## src/rtl/bcd_to_bin_seq.sv

```systemverilog
// Sequential BCD-to-binary converter (shift-right / subtract-3).
// One shift per clock; start/busy/done handshake; flags any digit above 9.
// The DONE state captures the result; done, bin_out and err appear on the
// following edge, so a back-to-back start accepted in DONE keeps the
// conversion period at BIN_W+1 cycles.
module bcd_to_bin_seq #(
  parameter int NUM_DIGITS = 4,
  parameter int BIN_W      = 14
) (
  input  logic                    clk,
  input  logic                    reset,
  input  logic                    start,
  input  logic [4*NUM_DIGITS-1:0] bcd_in,
  output logic                    busy,
  output logic                    done,
  output logic [BIN_W-1:0]        bin_out,
  output logic                    err
);

  localparam int BCD_W  = 4 * NUM_DIGITS;
  localparam int WORK_W = BCD_W + BIN_W;
  localparam int CNT_W  = $clog2(BIN_W + 1);
  localparam logic [CNT_W-1:0] LAST_CNT = CNT_W'(BIN_W - 1);

  // Largest representable BCD value, used to reject undersized BIN_W.
  function automatic logic [63:0] max_bcd_val(input int n);
    logic [63:0] r;
    r = 64'd1;
    for (int i = 0; i < n; i++) r = r * 64'd10;
    return r - 64'd1;
  endfunction

  localparam logic [63:0] MAX_VAL = max_bcd_val(NUM_DIGITS);

  generate
    if (NUM_DIGITS < 1) begin : g_bad_digits
      $error("bcd_to_bin_seq: NUM_DIGITS must be at least 1");
    end
    if (BIN_W < 64 && ((64'd1 << BIN_W) <= MAX_VAL)) begin : g_bad_width
      $error("bcd_to_bin_seq: BIN_W too narrow for NUM_DIGITS");
    end
  endgenerate

  typedef enum logic [1:0] {
    S_IDLE,
    S_SHIFT,
    S_DONE
  } state_t;

  // One conversion step: shift right, then pull every BCD field that
  // received a bit from above (>= 8) back by 3 to undo the decimal weight.
  function automatic logic [WORK_W-1:0] shift_step(input logic [WORK_W-1:0] w);
    logic [WORK_W-1:0] r;
    r = w >> 1;
    for (int i = 0; i < NUM_DIGITS; i++) begin
      if (r[BIN_W+4*i +: 4] >= 4'd8) begin
        r[BIN_W+4*i +: 4] = r[BIN_W+4*i +: 4] - 4'd3;
      end
    end
    return r;
  endfunction

  // True when any packed digit is outside 0..9.
  function automatic logic has_bad_digit(input logic [BCD_W-1:0] b);
    logic r;
    r = 1'b0;
    for (int i = 0; i < NUM_DIGITS; i++) begin
      if (b[4*i +: 4] > 4'd9) r = 1'b1;
    end
    return r;
  endfunction

  state_t             state_q, state_d;
  logic [WORK_W-1:0]  work_q,  work_d;
  logic [CNT_W-1:0]   cnt_q,   cnt_d;
  logic               bad_q,   bad_d;
  logic               busy_q,  busy_d;
  logic               done_q,  done_d;
  logic [BIN_W-1:0]   bin_q,   bin_d;
  logic               err_q,   err_d;

  // State, datapath and output registers; reset aborts any conversion.
  always_ff @(posedge clk or posedge reset) begin
    if (reset) begin
      state_q <= S_IDLE;
      work_q  <= '0;
      cnt_q   <= '0;
      bad_q   <= 1'b0;
      busy_q  <= 1'b0;
      done_q  <= 1'b0;
      bin_q   <= '0;
      err_q   <= 1'b0;
    end else begin
      state_q <= state_d;
      work_q  <= work_d;
      cnt_q   <= cnt_d;
      bad_q   <= bad_d;
      busy_q  <= busy_d;
      done_q  <= done_d;
      bin_q   <= bin_d;
      err_q   <= err_d;
    end
  end

  // Next-state logic: load on start when idle/done, shift BIN_W times.
  always_comb begin
    state_d = state_q;
    work_d  = work_q;
    cnt_d   = cnt_q;
    bad_d   = bad_q;
    busy_d  = busy_q;
    done_d  = 1'b0;
    bin_d   = bin_q;
    err_d   = err_q;
    case (state_q)
      S_IDLE, S_DONE: begin
        if (state_q == S_DONE) begin
          bin_d  = bad_q ? '0 : work_q[BIN_W-1:0];
          err_d  = bad_q;
          done_d = 1'b1;
        end
        if (start) begin
          work_d  = {bcd_in, {BIN_W{1'b0}}};
          cnt_d   = '0;
          bad_d   = has_bad_digit(bcd_in);
          busy_d  = 1'b1;
          state_d = S_SHIFT;
        end else begin
          state_d = S_IDLE;
        end
      end
      S_SHIFT: begin
        work_d = shift_step(work_q);
        cnt_d  = cnt_q + CNT_W'(1);
        if (cnt_q == LAST_CNT) begin
          busy_d  = 1'b0;
          state_d = S_DONE;
        end
      end
      default: state_d = S_IDLE;
    endcase
  end

  assign busy    = busy_q;
  assign done    = done_q;
  assign bin_out = bin_q;
  assign err     = err_q;

endmodule
```

## config.mk

```make
export PLATFORM = asap7
export DESIGN_NAME = bcd_to_bin_seq
export DESIGN_NICKNAME = d
export VERILOG_FILES = /design/src/rtl/bcd_to_bin_seq.sv
export SDC_FILE = /design/constraint.sdc
export NUM_CORES = 1
export LEC_CHECK = 0
export BUFFER_PORTS_ARGS = -buffer_cell BUFx2_ASAP7_75t_R
export CORE_MARGIN = 1.5
export CORE_UTILIZATION = 50
export CORNER = BC
export CTS_BUF_LIST = BUFx16f_ASAP7_75t_R
export CTS_CLUSTER_DIAMETER = 40
export CTS_CLUSTER_SIZE = 40
export DETAILED_ROUTE_END_ITERATION = 8
export GPL_ROUTABILITY_DRIVEN = 0
export PLACE_DENSITY_LB_ADDON = 0.25
export SKIP_LAST_GASP = 1
export SYNTH_ARGS = -nofsm -noshare
export SYNTH_HDL_FRONTEND = slang
export SYNTH_SLANG_ARGS = --single-unit
```

## constraint.sdc

```tcl
# times in ps, capacitances in fF
create_clock -name clk -period 200 [get_ports clk]
set_clock_uncertainty 20 [all_clocks]
set_input_delay 40 -clock clk [delete_from_list [all_inputs] [get_ports clk]]
set_output_delay 40 -clock clk [all_outputs]
set_load 1 [all_outputs]
```

==> flow_metrics.env, run 1 <==
export IMPL_ys_seq_area_frac=0.538
export IMPL_drv_cap=0
export IMPL_grt_pass1_wl_mm=1.09
export IMPL_hold_viol_final=0
export IMPL_clock_sinks=54
export IMPL_start_kind="flop"
export IMPL_cts_made_buffers=5
export IMPL_avgSynthCellArea_um2=0.162
export IMPL_p_leak_uw=0.0206
export IMPL_cp_end_kind="flop"
export IMPL_synthAdderAreaFrac=0
export IMPL_synth_comb_area_leader="compound AO/OA/AOI/OAI gates"
export IMPL_r2r_start="state_q[0]$_DFFE_PP0P_"
export IMPL_routedWlPerCell_um=1.64
export IMPL_cts_tree="done"
export IMPL_cp_data_required_time_ps=198
export IMPL_critPathKind="flop to flop"
export IMPL_rows=31
export IMPL_synth_seq_cells=54
export IMPL_cp_startpoint="state_q[0]$_DFFE_PP0P_"
export IMPL_die_h_um=11.7
export IMPL_track_usage=0.0588
export IMPL_grt_pass1_vias=2354
export IMPL_rr_worst_depth=5
export IMPL_clkTransAtPathRegs_ps=11
export IMPL_final_nets=348
export IMPL_grt_max_degree=55
export IMPL_setup_tns_ps=0
export IMPL_post_route_min_period_ps=183
export IMPL_core_um2=72.8
export IMPL_period_share=0.913
export IMPL_rsz0062_at_grt="false"
export IMPL_p_per_area_nw_per_um2=38900
export IMPL_synthSimpleGateAreaFrac=0.116
export IMPL_num_antenna_cells=0
export IMPL_total_power_uw=1800
export IMPL_arrival_ps=181
export IMPL_syn_cell_area_um2=38.1
export IMPL_synth_xor_area_frac=0.0253
export IMPL_drc=0
export IMPL_crit_path_max_fanout=14
export IMPL_initial_core_util=0.523
export IMPL_power_frac_seq=0.388
export IMPL_r2r_end="work_q[21]$_DFFE_PP0P_"
export IMPL_vias=2480
export IMPL_io_buffers=35
export IMPL_p_switching_uw=640
export IMPL_ir_drop_uv=12300
export IMPL_setup_viol=0
export IMPL_die_x_um=11.7
export IMPL_r2r_setup_slack_ps=17
export IMPL_syn_to_final_growth_pct=21.2
export IMPL_first_pass_iters=4
export IMPL_cts_htree_levels=2
export IMPL_syn_inst=235
export IMPL_root_buffer="BUFx16f"
export IMPL_ioPinCount=36
export IMPL_grt_ovfl_total=0
export IMPL_ys_flop_type="DFFASRHQNx1"
export IMPL_cts_path_max_buffers=2
export IMPL_min_path_type="primary input to flop"
export IMPL_totalWireLength_um=640
export IMPL_drive_gt1_frac=0.280
export IMPL_status="finished clean"
export IMPL_viasPerCell=6.34
export IMPL_hp_start="bcd_in[0]"
export IMPL_synth_compound_area_share=0.234
export IMPL_cts_repair_resized=0
export IMPL_power_internal_uw=1160
export IMPL_clkPwrFrac=0.216
export IMPL_whs_ps=5.01
export IMPL_swShare=0.356
export IMPL_yosysWarnings=1
export IMPL_min_path_cells=2
export IMPL_whs_endpoint="work_q[14]$_DFFE_PP0P_"
export IMPL_slew_limit_headroom=0.742
export IMPL_ant_nets=0
export IMPL_yosys_top_cells_area="DFFASRHQNx1, OAI22x1, OAI21x1, INVx1, AO21x1"
export IMPL_hpwlAfterDp_um=471
export IMPL_ctsHoldBuffers=0
export IMPL_drtIter0Drc=122
export IMPL_p_comb_frac=0.396
export IMPL_drv_slew=0
export IMPL_fmaxAchievable_mhz=5480
export IMPL_tightest_slew_ps=82.4
export IMPL_synth_top_area_share=0.538
export IMPL_dieArea_um2=138
export IMPL_synth_top_area_cell="DFFASRHQNx1"
export IMPL_async_reset_ff_frac=1.00
export IMPL_synth_distinct_cells=34
export IMPL_clock_latency_ps=33
export IMPL_fill_cells=378
-- per-layer routing --
metal	global-route usage	wire, µm	up-vias
M6	0	0	0
M1	-	-	939
M4	0.0228	63	21
M5	0.0145	14	0
M3	0.118	317	136
M2	0.132	244	1384
M7	0	0	-
-- how the worst max path moves through the flow --
stage                                   to  slack [ps]  cells after the start
CTS                 work_q[21]$_DFFE_PP0P_           2                      5
finish              work_q[21]$_DFFE_PP0P_          17                      5
detailed placement  work_q[25]$_DFFE_PP0P_           3                      5
global placement    work_q[25]$_DFFE_PP0P_           5                      5
floorplan           work_q[19]$_DFFE_PP0P_          24                      6
global route        work_q[15]$_DFFE_PP0P_          15                      5
-- cell usage after synthesis (all sizes together) (4+ instances only) --
library cell	number
DFFASRHQN	54
AO222	4
OA211	4
OR2	4
OAI22	14
AO221	4
BUF	13
OA21	8
AO32	7
NOR2	13
AND3	4
NAND2	4
OR3	15
OAI21	15
INV	39
AO21	18
-- logic make-up after synthesis --
group                     Yosys count
xor gates and xnor gates            6
other                               1
buffers and inverters              52
and+or+nand+nor                    47
DFF                                54
AOI/OAI and AO/OA                  75
-- registers in the layout (all words and copies together) (netlist names) --
name     flops
busy         1
bad_q        1
bin_out     14
err          1
cnt_q        4
done         1
state_q      2
work_q      30
-- power by group through the flow --
| stage | Combinational, µW | Clock (µW) | Sequential (µW) |
|---|---|---|---|
| final | 711 | 388 | 698 |
| after global routing | 740 | 402 | 708 |
| after CTS | 701 | 392 | 701 |
| after detailed placement | 700 | 0 | 707 |
| after global placement | 694 | 0 | 707 |
| after floorplan | 662 | 0 | 688 |
-- timing repair --
action	CTS	global route
hold endpoints to repair	0	0
setup buffers	0	1
setup endpoints to repair	0	6
-- layout make-up --
| class | instances | area (µm²) | area share |
|---|---|---|---|
| sequential | 54 | 20.5 | 0.444 |
| multi-input combinational | 128 | 14.3 | 0.310 |
| timing repair buffer | 47 | 3.66 | 0.0793 |
| tie | 54 | 2.36 | 0.0512 |
| tap | 62 | 1.81 | 0.0392 |
| inverter | 39 | 1.76 | 0.0382 |
| clock buffer | 5 | 1.60 | 0.0348 |
| clock inverter | 2 | 0.175 | 0.00379 |
-- metrics by stage --
step,instance area [µm²],utilization,std cells,setup WS [ps]
3_5_place_dp,44.3,0.608,383,3.32
2_1_floorplan,40.4,-,288,24.1
3_3_place_gp,44.3,0.608,383,5.16
5_1_grt,46.1,0.634,391,15.1
6_report,46.1,0.634,391,17.5
4_1_cts,46.1,0.633,390,1.58
-- critical path, stage by stage, from the launching register on --
cell and delay [ps]:
DFFASRHQNx1 43, BUFx3 22, NAND2x2 11, OA21x2 31
OR2x2 22, AO222x2 17
-- layout by cell type, fill, tap and decap left out, types with 2 or more instances in the layout --
master	n
INVx4	3
INVx1	37
OAI22x1	14
AND3x1	4
TIEHIx1	54
DFFASRHQNx1	54
AO21x1	17
BUFx2	35
AO221x2	3
XNOR2x2	3
OA21x2	8
BUFx3	11
OR3x1	15
OR4x1	2
OR2x2	4
OA211x2	4
NAND2x1	2
AO222x2	4
XOR2x2	3
AND2x2	2
NAND2x2	2
AO32x1	7
NOR2x1	12
OAI21x1	15
BUFx16f	5
Power figures use the tool's default switching activity.
==> run 2: changes to the inputs <==
--- a/config.mk
+++ b/config.mk
@@ -5,7 +5,7 @@
 export SDC_FILE = /design/constraint.sdc
 export NUM_CORES = 1
 export LEC_CHECK = 0
-export BUFFER_PORTS_ARGS = -buffer_cell BUFx2_ASAP7_75t_R
+export BUFFER_PORTS_ARGS = -buffer_cell BUFx4_ASAP7_75t_R
 export CORE_MARGIN = 1.5
 export CORE_UTILIZATION = 50
 export CORNER = BC
==> run 2 against run 1 <==
Against the previous run:
- critical path depth unchanged
- global-route usage up 0.37 points
- die area unchanged
- clock power up 2%
- routed wire length up 3.3%
- hold slack better by 4.8 ps
- sequential power up 0.9%
- sequential share of layout area down 1.0 points
- total power up 1.7%
- first-iteration DRC count down 20%
- final cell count up 0.26%
- cell area up 2.4%
- largest cell class unchanged
- highest routed layer unchanged
==> flow_metrics.env, run 2 (synthesized netlist as in run 1, its figures left out) <==
export IMPL_status="finished clean"
export IMPL_clkTransAtPathRegs_ps=10
export IMPL_rows=31
export IMPL_clock_latency_ps=33
export IMPL_whs_ps=9.81
export IMPL_dieArea_um2=138
export IMPL_ctsHoldBuffers=0
export IMPL_drv_cap=0
export IMPL_drv_slew=0
export IMPL_num_antenna_cells=0
export IMPL_cts_made_buffers=5
export IMPL_die_x_um=11.7
export IMPL_slew_limit_headroom=0.753
export IMPL_final_nets=348
export IMPL_grt_pass1_wl_mm=1.14
export IMPL_routedWlPerCell_um=1.69
export IMPL_cts_htree_levels=2
export IMPL_grt_max_degree=30
export IMPL_p_comb_frac=0.397
export IMPL_wl_m2_um=238
export IMPL_syn_to_final_growth_pct=24.0
export IMPL_largest_register_ffs=30
export IMPL_grt_pass1_vias=2384
export IMPL_p_switching_uw=653
export IMPL_cts_setup_buffers=0
export IMPL_initial_core_util=0.523
export IMPL_cp_end_kind="flop"
export IMPL_ant_nets=0
export IMPL_track_usage=0.0625
export IMPL_cts_tree="done"
export IMPL_ir_drop_uv=10400
export IMPL_core_um2=72.8
export IMPL_p_per_area_nw_per_um2=38700
export IMPL_hold_viol_final=0
export IMPL_wl_m4_um=81
export IMPL_mostFrequentLayoutCells="DFFASRHQNx1, TIEHIx1, INVx1"
export IMPL_cts_repair_resized=0
export IMPL_p_leak_uw=0.0218
export IMPL_start_kind="flop"
export IMPL_wl_m3_um=326
export IMPL_viasPerCell=6.35
export IMPL_r2r_setup_slack_ps=7
export IMPL_die_h_um=11.7
export IMPL_cp_data_required_time_ps=198
export IMPL_ioPinCount=36
export IMPL_total_power_uw=1830
export IMPL_io_buffers=35
export IMPL_post_route_min_period_ps=193
export IMPL_top_register="work_q"
export IMPL_period_share=0.966
export IMPL_fmaxAchievable_mhz=5180
export IMPL_clkPwrFrac=0.217
export IMPL_arrival_ps=191
export IMPL_drtIter0Drc=97
export IMPL_drive_gt1_frac=0.282
export IMPL_power_internal_uw=1170
export IMPL_setup_tns_ps=0
export IMPL_rr_worst_depth=5
export IMPL_rsz0062_at_grt="false"
export IMPL_hpwlAfterDp_um=498
export IMPL_cts_path_max_buffers=2
export IMPL_drc=0
export IMPL_swShare=0.357
export IMPL_grt_ovfl_total=0
export IMPL_vias=2489
export IMPL_setup_viol=0
export IMPL_min_path_type="primary input to async pin"
export IMPL_power_frac_seq=0.385
export IMPL_first_pass_iters=4
export IMPL_r2r_end="work_q[21]$_DFFE_PP0P_"
export IMPL_critPathKind="flop to flop"
export IMPL_tightest_slew_ps=79.1
export IMPL_totalWireLength_um=661
export IMPL_crit_path_max_fanout=10
export IMPL_clock_sinks=54
export IMPL_r2r_start="state_q[0]$_DFFE_PP0P_"
export IMPL_root_buffer="BUFx16f"
run 2: changes by cell type in the layout (fill, tap and decap cells not counted), sizes merged:
cell,change
INV,+1
run 2: how the worst max path moves through the flow:
stage	from	end	slack, ps	cells after the start
4_1_cts	state_q[0]$_DFFE_PP0P_	work_q[21]$_DFFE_PP0P_	8	5
5_1_grt	state_q[0]$_DFFE_PP0P_	work_q[16]$_DFFE_PP0P_	4	5
2_1_floorplan	state_q[0]$_DFFE_PP0P_	work_q[19]$_DFFE_PP0P_	24	6
3_3_place_gp	state_q[0]$_DFFE_PP0P_	work_q[25]$_DFFE_PP0P_	12	5
3_5_place_dp	state_q[0]$_DFFE_PP0P_	work_q[21]$_DFFE_PP0P_	11	5
6_report	state_q[0]$_DFFE_PP0P_	work_q[21]$_DFFE_PP0P_	7	5
run 2: power groups by stage:
stage                     Sequential (µW)  Clock (µW)  Combinational (µW)
after global placement                708           0                 713
after floorplan                       688           0                 662
after detailed placement              709           0                 722
after CTS                             704         401                 724
final                                 704         397                 726
after global routing                  714         411                 758
run 2: final cells by class:
cell class | count | area (µm²)
Tap cell | 62 | 1.81
Clock buffer | 5 | 1.60
Multi-Input combinational cell | 128 | 14.3
Tie cell | 54 | 2.36
Fill cell | 387 | 25.5
Timing Repair Buffer | 47 | 4.68
Sequential cell | 54 | 20.5
Clock inverter | 3 | 0.248
Inverter | 39 | 1.76
run 2: worst max-delay path, stage by stage (launching register included):
cell and delay (ps):
DFFASRHQNx1 54, BUFx3 27, NAND2x2 12, OA21x2 27, OR2x2 19, AO222x2 17
run 2: routing by layer:
metal | up-vias | global-route usage | part of all wire
M7 | - | 0 | 0
M6 | 0 | 0 | 0
M5 | 0 | 0.0157 | 0.023
M4 | 15 | 0.0254 | 0.12
M3 | 164 | 0.127 | 0.49
M2 | 1370 | 0.136 | 0.36
M1 | 940 | - | -
run 2: through the flow:
step / util / setup WS (ps) / area (µm²) / instances
after floorplan: - / 24.1 / 40.4 / 288
after global placement: 0.624 / 12.5 / 45.4 / 384
after detailed placement: 0.624 / 11.1 / 45.4 / 384
after CTS: 0.649 / 7.76 / 47.2 / 392
after global routing: 0.649 / 3.53 / 47.2 / 392
final: 0.649 / 6.90 / 47.2 / 392
==> run 3: changes to the inputs <==
==> constraint.sdc (replaced) <==
# times in ps, capacitances in fF
create_clock -name clk -period 220 [get_ports clk]
set_clock_uncertainty 20 [all_clocks]
set_input_delay 44 -clock clk [delete_from_list [all_inputs] [get_ports clk]]
set_output_delay 44 -clock clk [all_outputs]
set_load 1 [all_outputs]
==> run 3 against run 2 <==
Against the previous run:
- critical path depth down 1
- fmax is 1.9% lower
- hold slack better by 2.2 ps
- via count fell by 0.76%
- final cell count shrank 1.0%
- first-iteration DRC count fell by 1.0%
==> flow_metrics.env, run 3 (synthesized netlist as in run 1, its figures left out) <==
export IMPL_status="finished clean"
export IMPL_crit_path_max_fanout=14
export IMPL_cts_tree="done"
export IMPL_cts_htree_levels=2
export IMPL_cp_slowest_cell="DFFASRHQNx1"
export IMPL_slowest_delay_ps=67
export IMPL_cts_made_buffers=5
export IMPL_rows=31
export IMPL_start_kind="flop"
export IMPL_cp_top_family="flip-flops"
export IMPL_initial_core_util=0.523
export IMPL_drtIter0Drc=96
export IMPL_grt_pass1_vias=2327
export IMPL_largest_register_ffs=30
export IMPL_p_leak_uw=0.0217
export IMPL_vias=2470
export IMPL_ioPinCount=36
export IMPL_rsz0062_at_grt="false"
export IMPL_r2r_setup_slack_ps=23
export IMPL_drive_gt1_frac=0.273
export IMPL_grt_ovfl_total=0
export IMPL_slew_limit_headroom=0.676
export IMPL_track_usage=0.0589
export IMPL_clkTransAtPathRegs_ps=10
export IMPL_clock_sinks=54
export IMPL_fill_cells=373
export IMPL_routedWlPerCell_um=1.66
export IMPL_hpwlAfterDp_um=468
export IMPL_dieArea_um2=138
export IMPL_final_util=0.647
export IMPL_cp_end_kind="flop"
export IMPL_r2r_start="state_q[1]$_DFFE_PP0P_"
export IMPL_ant_nets=0
export IMPL_viasPerCell=6.37
export IMPL_cts_repair_resized=0
export IMPL_drv_cap=0
export IMPL_clock_latency_ps=33
export IMPL_r2r_end="work_q[21]$_DFFE_PP0P_"
export IMPL_drc=0
export IMPL_drv_slew=0
export IMPL_rr_worst_depth=4
export IMPL_first_pass_iters=4
export IMPL_core_um2=72.8
export IMPL_critPathKind="flop to flop"
export IMPL_mostFrequentLayoutCells="DFFASRHQNx1, TIEHIx1, INVx1"
export IMPL_root_buffer="BUFx16f"
export IMPL_final_nets=344
export IMPL_ir_drop_uv=9310
export IMPL_total_power_uw=1660
export IMPL_ctsHoldBuffers=0
export IMPL_tightest_slew_ps=104
export IMPL_min_path_type="primary input to async pin"
export IMPL_post_route_min_period_ps=197
export IMPL_path_buf_inv=1
export IMPL_arrival_ps=195
export IMPL_setup_tns_ps=0
export IMPL_syn_to_final_growth_pct=23.6
export IMPL_cts_path_max_buffers=2
export IMPL_die_x_um=11.7
export IMPL_p_per_area_nw_per_um2=35300
export IMPL_cp_data_required_time_ps=218
export IMPL_period_share=0.895
export IMPL_totalWireLength_um=645
export IMPL_hold_viol_final=0
export IMPL_setup_viol=0
export IMPL_cts_setup_buffers=0
export IMPL_die_h_um=11.7
export IMPL_path_cells="INVx1 > OA21x2 > OR2x2 > AO222x2"
export IMPL_grt_pass1_wl_mm=1.07
export IMPL_grt_max_degree=55
export IMPL_num_antenna_cells=0
export IMPL_top_register="work_q"
export IMPL_io_buffers=35
export IMPL_fmaxAchievable_mhz=5080
-- run 3: cell types whose count changed in the layout (fill, tap and decap cells not counted) --
cell,delta
BUFx3,-7
BUFx6f,+3
-- run 3: routing by layer --
layer	vias up	wire, µm	part of all wire	track usage
M1	932	-	-	-
M2	1380	243	0.38	0.129
M3	143	320	0.50	0.120
M4	15	65	0.10	0.0222
M5	0	15	0.023	0.0157
M6	0	0	0	0
M7	-	0	0	0
-- run 3: stage by stage --
step                      cells  cell area [µm²]  hold slack [ps]  worst slack, ps
after CTS                   388             47.1             13.7             24.2
final                       388             47.1             12.0             23.1
after global placement      380             45.2             17.9             28.1
after floorplan             288             40.4             16.8             44.1
after detailed placement    380             45.2             18.0             26.7
after global routing        388             47.1             12.6             18.0
-- run 3: layout make-up --
class / count / area [µm²] / area share
flip-flops and latches: 54 / 20.5 / 0.435
well taps: 62 / 1.81 / 0.0384
multi-input cells: 128 / 14.3 / 0.304
tie cells: 54 / 2.36 / 0.0502
repair buffers: 43 / 4.51 / 0.0957
clock inverters: 3 / 0.248 / 0.00527
clock buffers: 5 / 1.60 / 0.0341
inverters: 39 / 1.76 / 0.0375
-- run 3: tightest hold or removal path, stage by stage --
cell and delay (ps):
BUFx4 15, INVx1 7, BUFx6f 21
-- run 3: report_power, final --
group	total (µW)	switching (µW)	internal, µW
registers	642	145	497
logic	657	300	357
clock network	360	145	215
total	1660	590	1070
-- run 3: worst max-delay path by stage --
stage | startpoint | endpoint | cells after the start
final | state_q[1]$_DFFE_PP0P_ | work_q[21]$_DFFE_PP0P_ | 4
after detailed placement | state_q[1]$_DFFE_PP0P_ | work_q[25]$_DFFE_PP0P_ | 4
after global placement | state_q[1]$_DFFE_PP0P_ | work_q[16]$_DFFE_PP0P_ | 4
after global routing | state_q[1]$_DFFE_PP0P_ | work_q[25]$_DFFE_PP0P_ | 4
after CTS | state_q[1]$_DFFE_PP0P_ | work_q[25]$_DFFE_PP0P_ | 4
after floorplan | state_q[0]$_DFFE_PP0P_ | work_q[19]$_DFFE_PP0P_ | 6
